## src/rtl/rat_pkg.sv

```systemverilog
// Shared definitions for the program-counter sequencer: flow-control
// opcodes, the sequencer state type and the PC DIN mux encodings.
package rat_pkg;

   // Flow-control opcodes, {ir[17:13], ir[1:0]}
   localparam logic [6:0] BRN   = 7'b0010000;
   localparam logic [6:0] CALL  = 7'b0010001;
   localparam logic [6:0] BREQ  = 7'b0010010;
   localparam logic [6:0] BRNE  = 7'b0010011;
   localparam logic [6:0] BRCS  = 7'b0010100;
   localparam logic [6:0] BRCC  = 7'b0010101;
   localparam logic [6:0] RET   = 7'b0110010;
   localparam logic [6:0] SEI   = 7'b0110100;
   localparam logic [6:0] CLI   = 7'b0110101;
   localparam logic [6:0] RETID = 7'b0110110;
   localparam logic [6:0] RETIE = 7'b0110111;

   typedef enum logic [1:0] {
      ST_INIT  = 2'd0,
      ST_FETCH = 2'd1,
      ST_EXEC  = 2'd2,
      ST_INTR  = 2'd3
   } state_t;

   // PC DIN mux selects
   localparam logic [1:0] SEL_IMMED = 2'd0;
   localparam logic [1:0] SEL_STACK = 2'd1;
   localparam logic [1:0] SEL_VEC   = 2'd2;

endpackage

```

## src/rtl/pc_sequencer.sv

```systemverilog
// Fetch/execute sequencer driving the program counter strobes, the PC DIN
// mux select, the stack push/pop controls and the interrupt entry sequence.
// Every instruction takes FETCH + EXEC; a taken interrupt adds one INTR cycle.
module pc_sequencer
   import rat_pkg::*;
#(
   parameter logic [9:0] INT_VEC = 10'h3FF,
   parameter int         PC_W    = 10
) (
   input  logic       CLK,
   input  logic       RST,
   input  logic [6:0] OPCODE,
   input  logic       C_FLAG,
   input  logic       Z_FLAG,
   input  logic       INTR,
   output logic       PC_RST,
   output logic       PC_LD,
   output logic       PC_INC,
   output logic [1:0] PC_MUX_SEL,
   output logic       SP_INCR,
   output logic       SP_DECR,
   output logic       SCR_WE,
   output logic       I_FLAG,
   output logic       FLG_SHAD_LD,
   output logic       FLG_SHAD_RESTORE
);

   // The vector itself is applied by the downstream DIN mux; here we only
   // guard that it fits the program counter it will be loaded into.
   if ((32'(INT_VEC) >> PC_W) != 32'd0) begin : g_vec_check
      $error("INT_VEC does not fit in PC_W bits");
   end

   state_t state;
   state_t state_nxt;
   logic   i_flag;
   logic   i_flag_nxt;
   logic   int_pend;
   logic   int_take;

   assign I_FLAG = i_flag;

   // State, interrupt-enable flag and accepted-interrupt marker
   always_ff @(posedge CLK) begin
      if (!RST) begin
         state    <= ST_INIT;
         i_flag   <= 1'b0;
         int_pend <= 1'b0;
      end else begin
         state    <= state_nxt;
         i_flag   <= i_flag_nxt;
         int_pend <= int_take;
      end
   end

   // Next state, I_FLAG update and all PC/stack strobes
   always_comb begin
      state_nxt        = ST_INIT;
      i_flag_nxt       = i_flag;
      int_take         = 1'b0;
      PC_RST           = 1'b0;
      PC_LD            = 1'b0;
      PC_INC           = 1'b0;
      PC_MUX_SEL       = SEL_IMMED;
      SP_INCR          = 1'b0;
      SP_DECR          = 1'b0;
      SCR_WE           = 1'b0;
      FLG_SHAD_LD      = 1'b0;
      FLG_SHAD_RESTORE = 1'b0;

      case (state)
         ST_INIT: begin
            PC_RST    = 1'b1;
            state_nxt = ST_FETCH;
         end

         ST_FETCH: begin
            PC_INC    = 1'b1;
            state_nxt = ST_EXEC;
         end

         ST_EXEC: begin
            case (OPCODE)
               BRN:  PC_LD = 1'b1;
               BREQ: PC_LD = Z_FLAG;
               BRNE: PC_LD = !Z_FLAG;
               BRCS: PC_LD = C_FLAG;
               BRCC: PC_LD = !C_FLAG;
               CALL: begin
                  PC_LD   = 1'b1;
                  SP_DECR = 1'b1;
                  SCR_WE  = 1'b1;
               end
               RET: begin
                  PC_LD      = 1'b1;
                  PC_MUX_SEL = SEL_STACK;
                  SP_INCR    = 1'b1;
               end
               RETID, RETIE: begin
                  PC_LD            = 1'b1;
                  PC_MUX_SEL       = SEL_STACK;
                  SP_INCR          = 1'b1;
                  FLG_SHAD_RESTORE = 1'b1;
                  i_flag_nxt       = OPCODE[0];
               end
               SEI: i_flag_nxt = 1'b1;
               CLI: i_flag_nxt = 1'b0;
               default: ;
            endcase
            // The enable seen here is the registered one, so an SEI in
            // this very cycle cannot admit an interrupt until the next EXEC.
            int_take  = INTR && i_flag;
            state_nxt = int_take ? ST_INTR : ST_FETCH;
         end

         ST_INTR: begin
            // Push the already-updated PC and jump to the vector
            PC_LD       = int_pend;
            PC_MUX_SEL  = int_pend ? SEL_VEC : SEL_IMMED;
            SP_DECR     = int_pend;
            SCR_WE      = int_pend;
            FLG_SHAD_LD = int_pend;
            i_flag_nxt  = 1'b0;
            state_nxt   = ST_FETCH;
         end

         default: state_nxt = ST_INIT;
      endcase
   end

endmodule

```

## config.mk

```make
export PLATFORM = asap7
export DESIGN_NAME = pc_sequencer
export DESIGN_NICKNAME = d
export VERILOG_FILES = /design/src/rtl/rat_pkg.sv /design/src/rtl/pc_sequencer.sv
export SDC_FILE = /design/constraint.sdc
export NUM_CORES = 1
export LEC_CHECK = 0
export BUFFER_PORTS_ARGS = -buffer_cell BUFx4_ASAP7_75t_R
export CORE_AREA = 1 1 5.1 5.3
export CORNER = BC
export DETAILED_ROUTE_END_ITERATION = 8
export DIE_AREA = 0 0 6.1 6.3
export PLACE_DENSITY = 0.69
export SYNTH_ARGS = -nofsm -noshare
export SYNTH_HDL_FRONTEND = slang
export SYNTH_SLANG_ARGS = --single-unit
```

## constraint.sdc

```tcl
# times in ps, capacitances in fF
create_clock -name CLK -period 340 [get_ports CLK]
set_input_delay 68 -clock CLK [delete_from_list [all_inputs] [get_ports CLK]]
set_output_delay 68 -clock CLK [all_outputs]
set_load 0.5 [all_outputs]
```

## Yosys cells after proc, flatten, opt, wreduce, memory -nomap -nowiden

Index checks and enable logic that the tools add are counted.

- Multiplexer cells: 18
- Reductions and logical operators: 11
- Equal/unequal tests: 15

Operators by type and width:

| operator | count |
|---|---|
| 7-bit by 5-bit equality test with 1-bit output (second input constant) | 6 |
| 7-bit by 6-bit equality test with 1-bit output (second input constant) | 5 |
| 1-bit two-way mux | 9 |
| 1-bit one-hot mux with 2 select lines | 3 |
| 2-bit one-hot mux with 3 select lines | 1 |
| 1-bit one-hot mux with 5 select lines | 1 |
| 5-bit OR reduction | 1 |
| 2-bit equality test (second input constant) | 2 |
| 2-bit two-way mux | 2 |
| 4-bit inequality test (second input constant) | 1 |
| 2-bit one-hot mux with 2 select lines | 1 |
| 2-bit AND reduction | 2 |
| 2-bit OR reduction | 2 |
| 1-bit one-hot mux with 3 select lines | 1 |
| 3-bit OR reduction | 1 |
| 2-bit by 1-bit equality test with 1-bit output (second input constant) | 1 |
| 1-bit logical NOT | 2 |
| 2-bit logical NOT | 1 |
| 2-bit nonzero test | 1 |
| 1-bit logical AND | 1 |

- Input port bits: 12
- Register bits after elaboration: 4
- Output and inout bits: 11
- Logic and storage cells: 47

## Depth between registers and ports, before layout

Gate-level depths: netlist of run 1.

- Depth in word-level cells: 4
- Mapped depth: 5
- Mapped depth without buffers: 4

## Worst setup path before layout of run 1

Ideal clock, no wire load.

- Path type: input -> output
- Start point: input port OPCODE[1]
- End point: output port PC_LD
- Path buffers: 1
- Setup slack: 123.5 ps
- Required time: 272.0 ps
- Stages: 5
- Arrival: 148.5 ps
- Path through: BUFx2 INVx1 AO21x1 AO221x1 AO211x2

- Longest elaborated chain between the ends: 4
- Elaborated cells on any way between the ends: 12
- Those cells by class: eq/ne: 9; mux: 2; reduce/logical: 1

Ends and longest elaborated chain:

| item | RTL line | text |
|---|---|---|
| start: declaration | pc_sequencer.sv:12 | `input logic [6:0] OPCODE,` |
| 7-bit by 6-bit equality test with 1-bit output / 7-bit by 5-bit equality test with 1-bit output (equally long branches) | pc_sequencer.sv:83 | `case (OPCODE)` |
| 5-bit OR reduction (no source line) | -- |  |
| 1-bit one-hot mux with 5 select lines (*) | pc_sequencer.sv:83 |  |
| 1-bit one-hot mux with 2 select lines (*) | pc_sequencer.sv:71 | `case (state)` |
| end: declaration | pc_sequencer.sv:17 | `output logic PC_LD,` |

Mark *: on every way between the ends. The rest lies on a longest branch, timed or not.

## Worst setup path in the final report of run 1

- Start point: input port OPCODE[6]
- End point: output port PC_LD

Same word-level chain as after synthesis.

==> results by group, run 1 <==
STA
  • Tcrit/Tclk final: 0.742
  • Final hold viol count: 0
  • RSZ-0062 raised after global routing: no
  • Final Max Slew Viols: 0
  • Worst slew margin: 0.850
  • Setup_tns: 0 ps
  • Clock Skew: 1.30 ps
  • Least-Margin Pin Slew: 47.9 ps
  • Final Setup Violations: 0
  • Clock period minus worst slack: 252 ps
  • Fmax: 3960 MHz

Worst setup path
  • Worst path slowest cell: AND5x2
  • CP startpoint kind: input port
  • Most frequent CP cell: BUFx4
  • Critical Path RT: 272 ps
  • Crit path DAT: 184 ps
  • Max incr delay on CP: 30 ps
  • Crit-path cells: BUFx4, INVx2, AND5x2, AND4x2, AO211x2, BUFx4
  • Critical path type: input port to primary output
  • Critical path peak fanout: 3
  • Setup crit end kind: primary output

Floorplan
  • Rows: 15
  • Die X: 6.10 µm
  • I/O pins: 23
  • Core area: 16.4 µm²
  • Height of the die: 6.30 µm
  • Initial core utilization: 0.302
  • Die ar.: 38.4 µm²

Routing
  • Final WL: 102 µm
  • Vias: 455
  • 1st-pass router iterations: 1
  • Routed Antenna Nets: 0
  • Vias per cell: 4.84
  • WL per Instance: 1.09 µm
  • Drt drc: 0
  • DRT iter0 DRCs: 0

Synthesis
  • Yosys warnings: 1
  • Register area share after synthesis: 0.235
  • Synth Net Count: 55
  • Mean area per synthesized cell: 0.115 µm²
  • Post-Syn Area: 4.96 µm²
  • Register bit total from synthesis: 4
  • Count of cell types in the netlist: 20
  • Syn Inst Count: 43

Clocking
  • Clk root buf: BUFx2
  • CTS buffer count: 3
  • Reg clk slew, reported paths: 7 ps
  • CTS tree: built
  • Clk buf depth: 2
  • Post_cts resized: 0
  • Sink Count: 4
  • H-Tree Depth: 1
  • Clk Latency, worst-skew pair: 26 ps
  • Post-CTS Hold Buffers: 0
  • Postcts setup bufs: 0

GRT
  • Vias in the first global route: 462
  • Grt total ovfl: 0
  • First-pass GRT wire length: 175 µm
  • Largest net degree at the start of global routing: 9
  • Total GRT Usage: 0.0375

Power and ir drop
  • Pwr Density: 6790 nW/µm²
  • Leak Pwr: 4.98 nW
  • Worst VDD drop: 0.000928 V

Hold path
  • Worst Hold Class: flip-flop to flip-flop

Placed design
  • DP Wirelength: 88.7 µm
  • # port buffers: 22
  • RePlAce Congestion: 0.459
  • Placed Area: 7.79 µm²

Cells and area
  • Area delta synth->final: 61.5%
  • Area occupied by multi-input gates: 3.08 µm²
  • Register area: 1.17 µm²
  • Diode count: 0
  • Finished Cell Area: 8.00 µm²
  • Net count, final: 78
  • Fill cells: 97
  • Share of layout cells above drive strength 1: 0.594

Run status
  • Outcome: finished clean

Job
  • Max-Cap Viols: 0
==> cell usage in the layout (no fill, tap or decap) <==
cell type,Yosys,layout
OAI22x1,1,1
XNOR2x2,1,1
OA211x2,1,1
AND3x1,3,3
OA21x2,2,2
AND4x2,2,2
BUFx4,0,22
AO211x2,1,1
BUFx2,4,3
INVx2,2,2
DFFHQNx1,4,4
INVx4,1,1
OR3x1,1,1
INVx1,5,5
AND5x2,1,1
AND5x1,2,2
AO21x1,4,4
NOR2x1,3,3
AO221x1,1,1
NAND2x1,2,2
AND2x2,2,2
==> metal layers <==
metal / wire (µm) / global-route usage / up-vias
M6: 0 / 0 / 0
M1: - / - / 191
M3: 42 / 0.0586 / 26
M7: 0 / 0 / -
M5: 11 / 0.0403 / 0
M2: 34 / 0.0704 / 223
M4: 14 / 0.0195 / 15
==> where the power goes <==
part / switching (mW) / leakage (nW) / internal, mW
logic: 0.00592 / 4.20 / 0.00934
clock network: 0.00740 / 0.130 / 0.0116
registers: 0.00141 / 0.649 / 0.0187
total: 0.0147 / 4.98 / 0.0396
==> synthesized netlist by cell type, drive strengths merged <==
master	number	area, µm²
AND2	2	0.175
AND3	3	0.262
AND4	2	0.233
AND5	3	0.525
AO21	4	0.350
AO211	1	0.233
AO221	1	0.146
BUF	4	0.292
DFFHQN	4	1.17
INV	8	0.423
NAND2	2	0.175
NOR2	3	0.262
OA21	2	0.204
OA211	1	0.117
OAI22	1	0.146
OR3	1	0.0875
XNOR2	1	0.160
==> registers in the layout (all words and copies together) (netlist names) <==
signal    cells
int_pend      1
I_FLAG        1
state         2
==> stage by stage <==
stage | power, mW | std cells | worst slack (ps) | util | hold WS (ps)
2_1_floorplan | 0.0276 | 43 | 123 | - | 48.9
5_1_grt | 0.0561 | 94 | 85.7 | 0.488 | 53.1
3_3_place_gp | 0.0357 | 91 | 88.4 | 0.475 | 51.3
4_1_cts | 0.0545 | 94 | 87.5 | 0.488 | 52.1
3_5_place_dp | 0.0358 | 91 | 87.7 | 0.475 | 50.4
6_report | 0.0544 | 94 | 87.6 | 0.488 | 52.2
==> path summary, 6_finish.rpt <==
| kind | end | depth (start not counted) | start | slack (ps) |
|---|---|---|---|---|
| worst max-delay path | PC_LD | 6 | OPCODE[6] | 88 |
| worst min-delay path | int_pend$_SDFF_PN0_ | 2 | I_FLAG$_SDFFE_PN0P_ | 52 |
| worst max register to register | I_FLAG$_SDFFE_PN0P_ | 4 | state[1]$_SDFF_PN0_ | 213 |
| worst min register to register | int_pend$_SDFF_PN0_ | 2 | I_FLAG$_SDFFE_PN0P_ | 52 |
==> worst max-delay path, delay by kind of cell <==
| kind | cells | cell delay, ps |
|---|---|---|
| compound gates | 1 | 17 |
| simple gates | 2 | 59 |
| buf+inv | 3 | 39 |
==> layout make-up <==
cell class / count / share of cell area
clock buffers: 3 / 0.0273
well taps: 30 / 0.109
multi-input cells: 27 / 0.384
repair buffers: 22 / 0.281
inverters: 8 / 0.0528
flip-flops and latches: 4 / 0.146
==> cells by family (layout without fill, tap and decap cells) <==
group	after synthesis	count (layout)	share of synthesized area
AOI/OAI and AO/OA	10	10	0.241
xor gates and xnor gates	1	1	0.0324
DFF	4	4	0.235
and+or+nand+nor	16	16	0.347
buffers and inverters	12	33	0.144
No activity file was read; power rests on OpenSTA's default activity.
==> inputs of run 2 (changes only) <==
PLACE_DENSITY = 0.71   (was 0.69)
clock period = 230 ps   (was 340 ps; I/O delays follow)
==> run 2 against run 1 <==
Sequential share of layout area shrank 0.16 points. First-iteration DRC count grew 3. Clock power grew 48%. Critical endpoint unchanged. Critical path depth shrank 1. Sequential power grew 43%. Clock skew shrank 0.57 ps. Largest cell class unchanged.
==> results by group, run 2 (synthesized netlist as in run 1, its figures left out) <==
Run status
  • Outcome: finished clean

Clocking
  • CTS buffer count: 3
  • Postcts setup bufs: 0
  • Reg clk slew, reported paths: 7 ps
  • Clk Latency, worst-skew pair: 25 ps
  • H-Tree Depth: 1
  • Post_cts resized: 0
  • Clk root buf: BUFx2
  • Sink Count: 4
  • CTS tree: built
  • Clk buf depth: 2
  • Post-CTS Hold Buffers: 0

Cells and area
  • Diode count: 0
  • Reg with most FFs: state
  • Share of layout cells above drive strength 1: 0.600
  • Util after Layout: 0.493
  • Finished Cell Area: 8.09 µm²
  • Commonest non-fill, non-tap cell in the layout: BUFx4
  • Area delta synth->final: 63.2%
  • Max reg flops: 2
  • Most frequent cells in the layout: BUFx4, INVx1, DFFHQNx1, AO21x1
  • Non-Filler Instances: 95
  • Net count, final: 79
  • Fill cells: 96

STA
  • RSZ-0062 raised after global routing: no
  • Tcrit/Tclk final: 0.967
  • Least-Margin Pin Slew: 37.8 ps
  • Worst slew margin: 0.882
  • Final Max Slew Viols: 0
  • Fin worst setup slack: 7.59 ps
  • Clock period minus worst slack: 222 ps
  • Fin Hold WS: 39.8 ps
  • Setup_tns: 0 ps
  • Final hold viol count: 0
  • Final Setup Violations: 0
  • Fmax: 4500 MHz
  • Clock Skew: 0.723 ps

Placed design
  • Placed Area: 7.87 µm²
  • Inst Count DP: 92
  • RePlAce Congestion: 0.470
  • Pre-CTS setup slack: 21.0 ps
  • DP Wirelength: 95.5 µm
  • # port buffers: 22

Routing
  • DRT iter0 DRCs: 3
  • Vias: 454
  • Routed Antenna Nets: 0
  • Final WL: 110 µm
  • Drt drc: 0
  • Vias per cell: 4.78
  • 1st-pass router iterations: 2
  • WL per Instance: 1.16 µm

GRT
  • Grt total ovfl: 0
  • Largest net degree at the start of global routing: 8
  • First-pass GRT wire length: 182 µm
  • Total GRT Usage: 0.0383
  • Vias in the first global route: 469

Worst setup path
  • Worst Path Buf+Inv: 2
  • Internal reg-to-reg setup slack: 102 ps
  • Critical path type: flip-flop to primary output
  • Critical path peak fanout: 6
  • Setup crit end kind: primary output
  • Cell family with the largest share of critical-path delay: simple AND/OR/NAND/NOR gates
  • CP startpoint kind: flip-flop
  • Critical Path RT: 184 ps
  • Worst path slowest cell: DFFHQNx1
  • Max incr delay on CP: 48 ps
  • Crit-path cells: INVx4, AND5x2, AND4x2, AO211x2, BUFx4
  • Crit path DAT: 176 ps

Floorplan
  • Core area: 16.4 µm²
  • Die ar.: 38.4 µm²
  • Height of the die: 6.30 µm
  • Initial core utilization: 0.302
  • Rows: 15
  • I/O pins: 23
  • Die X: 6.10 µm

Power and ir drop
  • Pwr Density: 10,000 nW/µm²
  • Leak Pwr: 5.06 nW
  • Worst VDD drop: 0.00259 V
  • Total power: 0.0813 mW

Hold path
  • Worst Hold Class: input port to flip-flop

Job
  • Max-Cap Viols: 0
[run 2: path summary, 6_finish.rpt]
kind | start | end | cells after the start
hold / removal | RST | state[0]$_SDFF_PN0_ | 2
setup reg to reg | state[1]$_SDFF_PN0_ | I_FLAG$_SDFFE_PN0P_ | 4
setup / recovery | state[1]$_SDFF_PN0_ | PC_LD | 5
hold reg to reg | I_FLAG$_SDFFE_PN0P_ | int_pend$_SDFF_PN0_ | 2
[run 2: cell type report]
type | instances | area [µm²] | share of cell area
clock buffers | 3 | 0.219 | 0.0270
inverters | 8 | 0.423 | 0.0523
multi-input cells | 27 | 3.08 | 0.380
flip-flops and latches | 4 | 1.17 | 0.144
well taps | 30 | 0.875 | 0.108
repair buffers | 23 | 2.33 | 0.288
[run 2: per-layer routing]
metal	up-vias	wire (µm)	GRT usage
M1	193	-	-
M2	219	37	0.0738
M3	33	43	0.0586
M4	9	18	0.0310
M5	0	10	0.0305
M6	0	0	0
M7	-	0	0
[run 2: power breakdown]
group	switching (mW)	internal, mW
logic	0.00995	0.0145
registers	0.00111	0.0276
clock network	0.0110	0.0172
==> inputs of run 3 (changes only) <==
BUFFER_PORTS_ARGS = -buffer_cell BUFx2_ASAP7_75t_R   (was -buffer_cell BUFx4_ASAP7_75t_R)
==> run 3 against run 2 <==
Design area down 9.0%. Worst setup slack better by 3.5 ps. Sequential power grew 3%. Combinational power down 22%. Non-clock buffer count is 1 lower. Core utilization shrank 4.4 points. Worst hold slack got worse by 3.8 ps.
==> results by group, run 3 (synthesized netlist as in run 1, its figures left out) <==
Run status
  • Outcome: finished clean

Floorplan
  • Die X: 6.10 µm
  • Core area: 16.4 µm²
  • Die ar.: 38.4 µm²
  • I/O pins: 23
  • Rows: 15
  • Height of the die: 6.30 µm
  • Initial core utilization: 0.302

Worst setup path
  • Register-to-Register Path Depth: 4
  • Critical path type: flip-flop to primary output
  • Setup crit end kind: primary output
  • Critical Path RT: 184 ps
  • Crit path DAT: 173 ps
  • CP startpoint kind: flip-flop
  • Critical path peak fanout: 8

Routing
  • Routed Antenna Nets: 0
  • 1st-pass router iterations: 2
  • Vias per cell: 4.91
  • Final WL: 104 µm
  • DRT iter0 DRCs: 3
  • Vias: 462
  • Drt drc: 0
  • WL per Instance: 1.11 µm

Clocking
  • Clk buf depth: 2
  • Reg clk slew, reported paths: 7 ps
  • Postcts setup bufs: 0
  • Post-CTS Hold Buffers: 0
  • CTS buffer count: 3
  • Post_cts resized: 0
  • CTS tree: built
  • Clk Latency, worst-skew pair: 25 ps
  • Clk root buf: BUFx2
  • Sink Count: 4
  • H-Tree Depth: 1

STA
  • Final hold viol count: 0
  • Clock period minus worst slack: 219 ps
  • Fmax: 4570 MHz
  • Tcrit/Tclk final: 0.952
  • Worst slew margin: 0.848
  • Setup_tns: 0 ps
  • Final Max Slew Viols: 0
  • RSZ-0062 raised after global routing: no
  • Final Setup Violations: 0
  • Least-Margin Pin Slew: 48.5 ps
  • Clock Skew: 0.760 ps

Cells and area
  • Net count, final: 78
  • Commonest non-fill, non-tap cell in the layout: BUFx2
  • Share of layout cells above drive strength 1: 0.594
  • Area delta synth->final: 48.5%
  • Max reg flops: 2
  • Most frequent cells in the layout: BUFx2, INVx1, DFFHQNx1, AO21x1
  • Reg with most FFs: state
  • Diode count: 0

Power and ir drop
  • Total power: 0.0762 mW
  • Sw frac: 0.276
  • Internal power: 0.0551 mW
  • Switch Pwr: 0.0211 mW
  • Combinational group share of total power: 0.251
  • Pwr Density: 10,300 nW/µm²
  • Leak Pwr: 4.21 nW
  • Worst VDD drop: 0.00156 V
  • Reg power frac: 0.390
  • Clock network power share: 0.359

Placed design
  • # port buffers: 22
  • RePlAce Congestion: 0.474
  • DP Wirelength: 90.6 µm

GRT
  • Vias in the first global route: 463
  • Largest net degree at the start of global routing: 9
  • Grt total ovfl: 0
  • Total GRT Usage: 0.0369
  • First-pass GRT wire length: 178 µm

Job
  • Max-Cap Viols: 0

Hold path
  • Worst Hold Class: input port to flip-flop
  • Hold Path Depth: 2
==> run 3: per-stage QoR <==
step / instance area, µm² / util / hold WS, ps / std cells / setup slack (ps)
after floorplan: 4.96 / - / 46.2 / 43 / 56.9
final: 7.36 / 0.449 / 36.1 / 94 / 11.1
after detailed placement: 7.14 / 0.436 / 52.4 / 91 / 29.9
after global routing: 7.36 / 0.449 / 36.0 / 94 / 6.12
after global placement: 7.14 / 0.436 / 51.8 / 91 / 30.5
after CTS: 7.36 / 0.449 / 36.0 / 94 / 11.0
==> run 3: area by class of cell <==
class | count | area (µm²)
timing repair buffer | 22 | 1.60
fill | 102 | 9.04
tap | 30 | 0.875
multi-input combinational | 27 | 3.08
clock buffer | 3 | 0.219
inverter | 8 | 0.423
sequential | 4 | 1.17
==> run 3: final timing paths <==
kind	slack, ps	startpoint	to
worst max-delay path	11	state[0]$_SDFF_PN0_	PC_LD
worst min-delay path	36	RST	state[0]$_SDFF_PN0_
worst max register to register	101	state[1]$_SDFF_PN0_	I_FLAG$_SDFFE_PN0P_
worst min register to register	51	I_FLAG$_SDFFE_PN0P_	int_pend$_SDFF_PN0_
==> run 3: power groups by stage <==
stage / clock, mW / combinational, mW / sequential (mW)
global route: 0.0290 / 0.0202 / 0.0299
global placement: 0 / 0.0190 / 0.0302
detailed placement: 0 / 0.0192 / 0.0302
floorplan: 0 / 0.0108 / 0.0300
CTS: 0.0276 / 0.0193 / 0.0298
finish: 0.0274 / 0.0191 / 0.0297
==> run 3: worst max-delay path, cell delays in order (launching register included) <==
cell,delay (ps)
DFFHQNx1,54
AND5x2,33
AND4x2,29
AO211x2,18
BUFx2,12
==> run 3: per-layer routing <==
layer / track usage / wire length (µm)
M7: 0 / 0
M6: 0 / 0
M5: 0.0283 / 9
M4: 0.0264 / 16
M3: 0.0561 / 39
M2: 0.0756 / 38
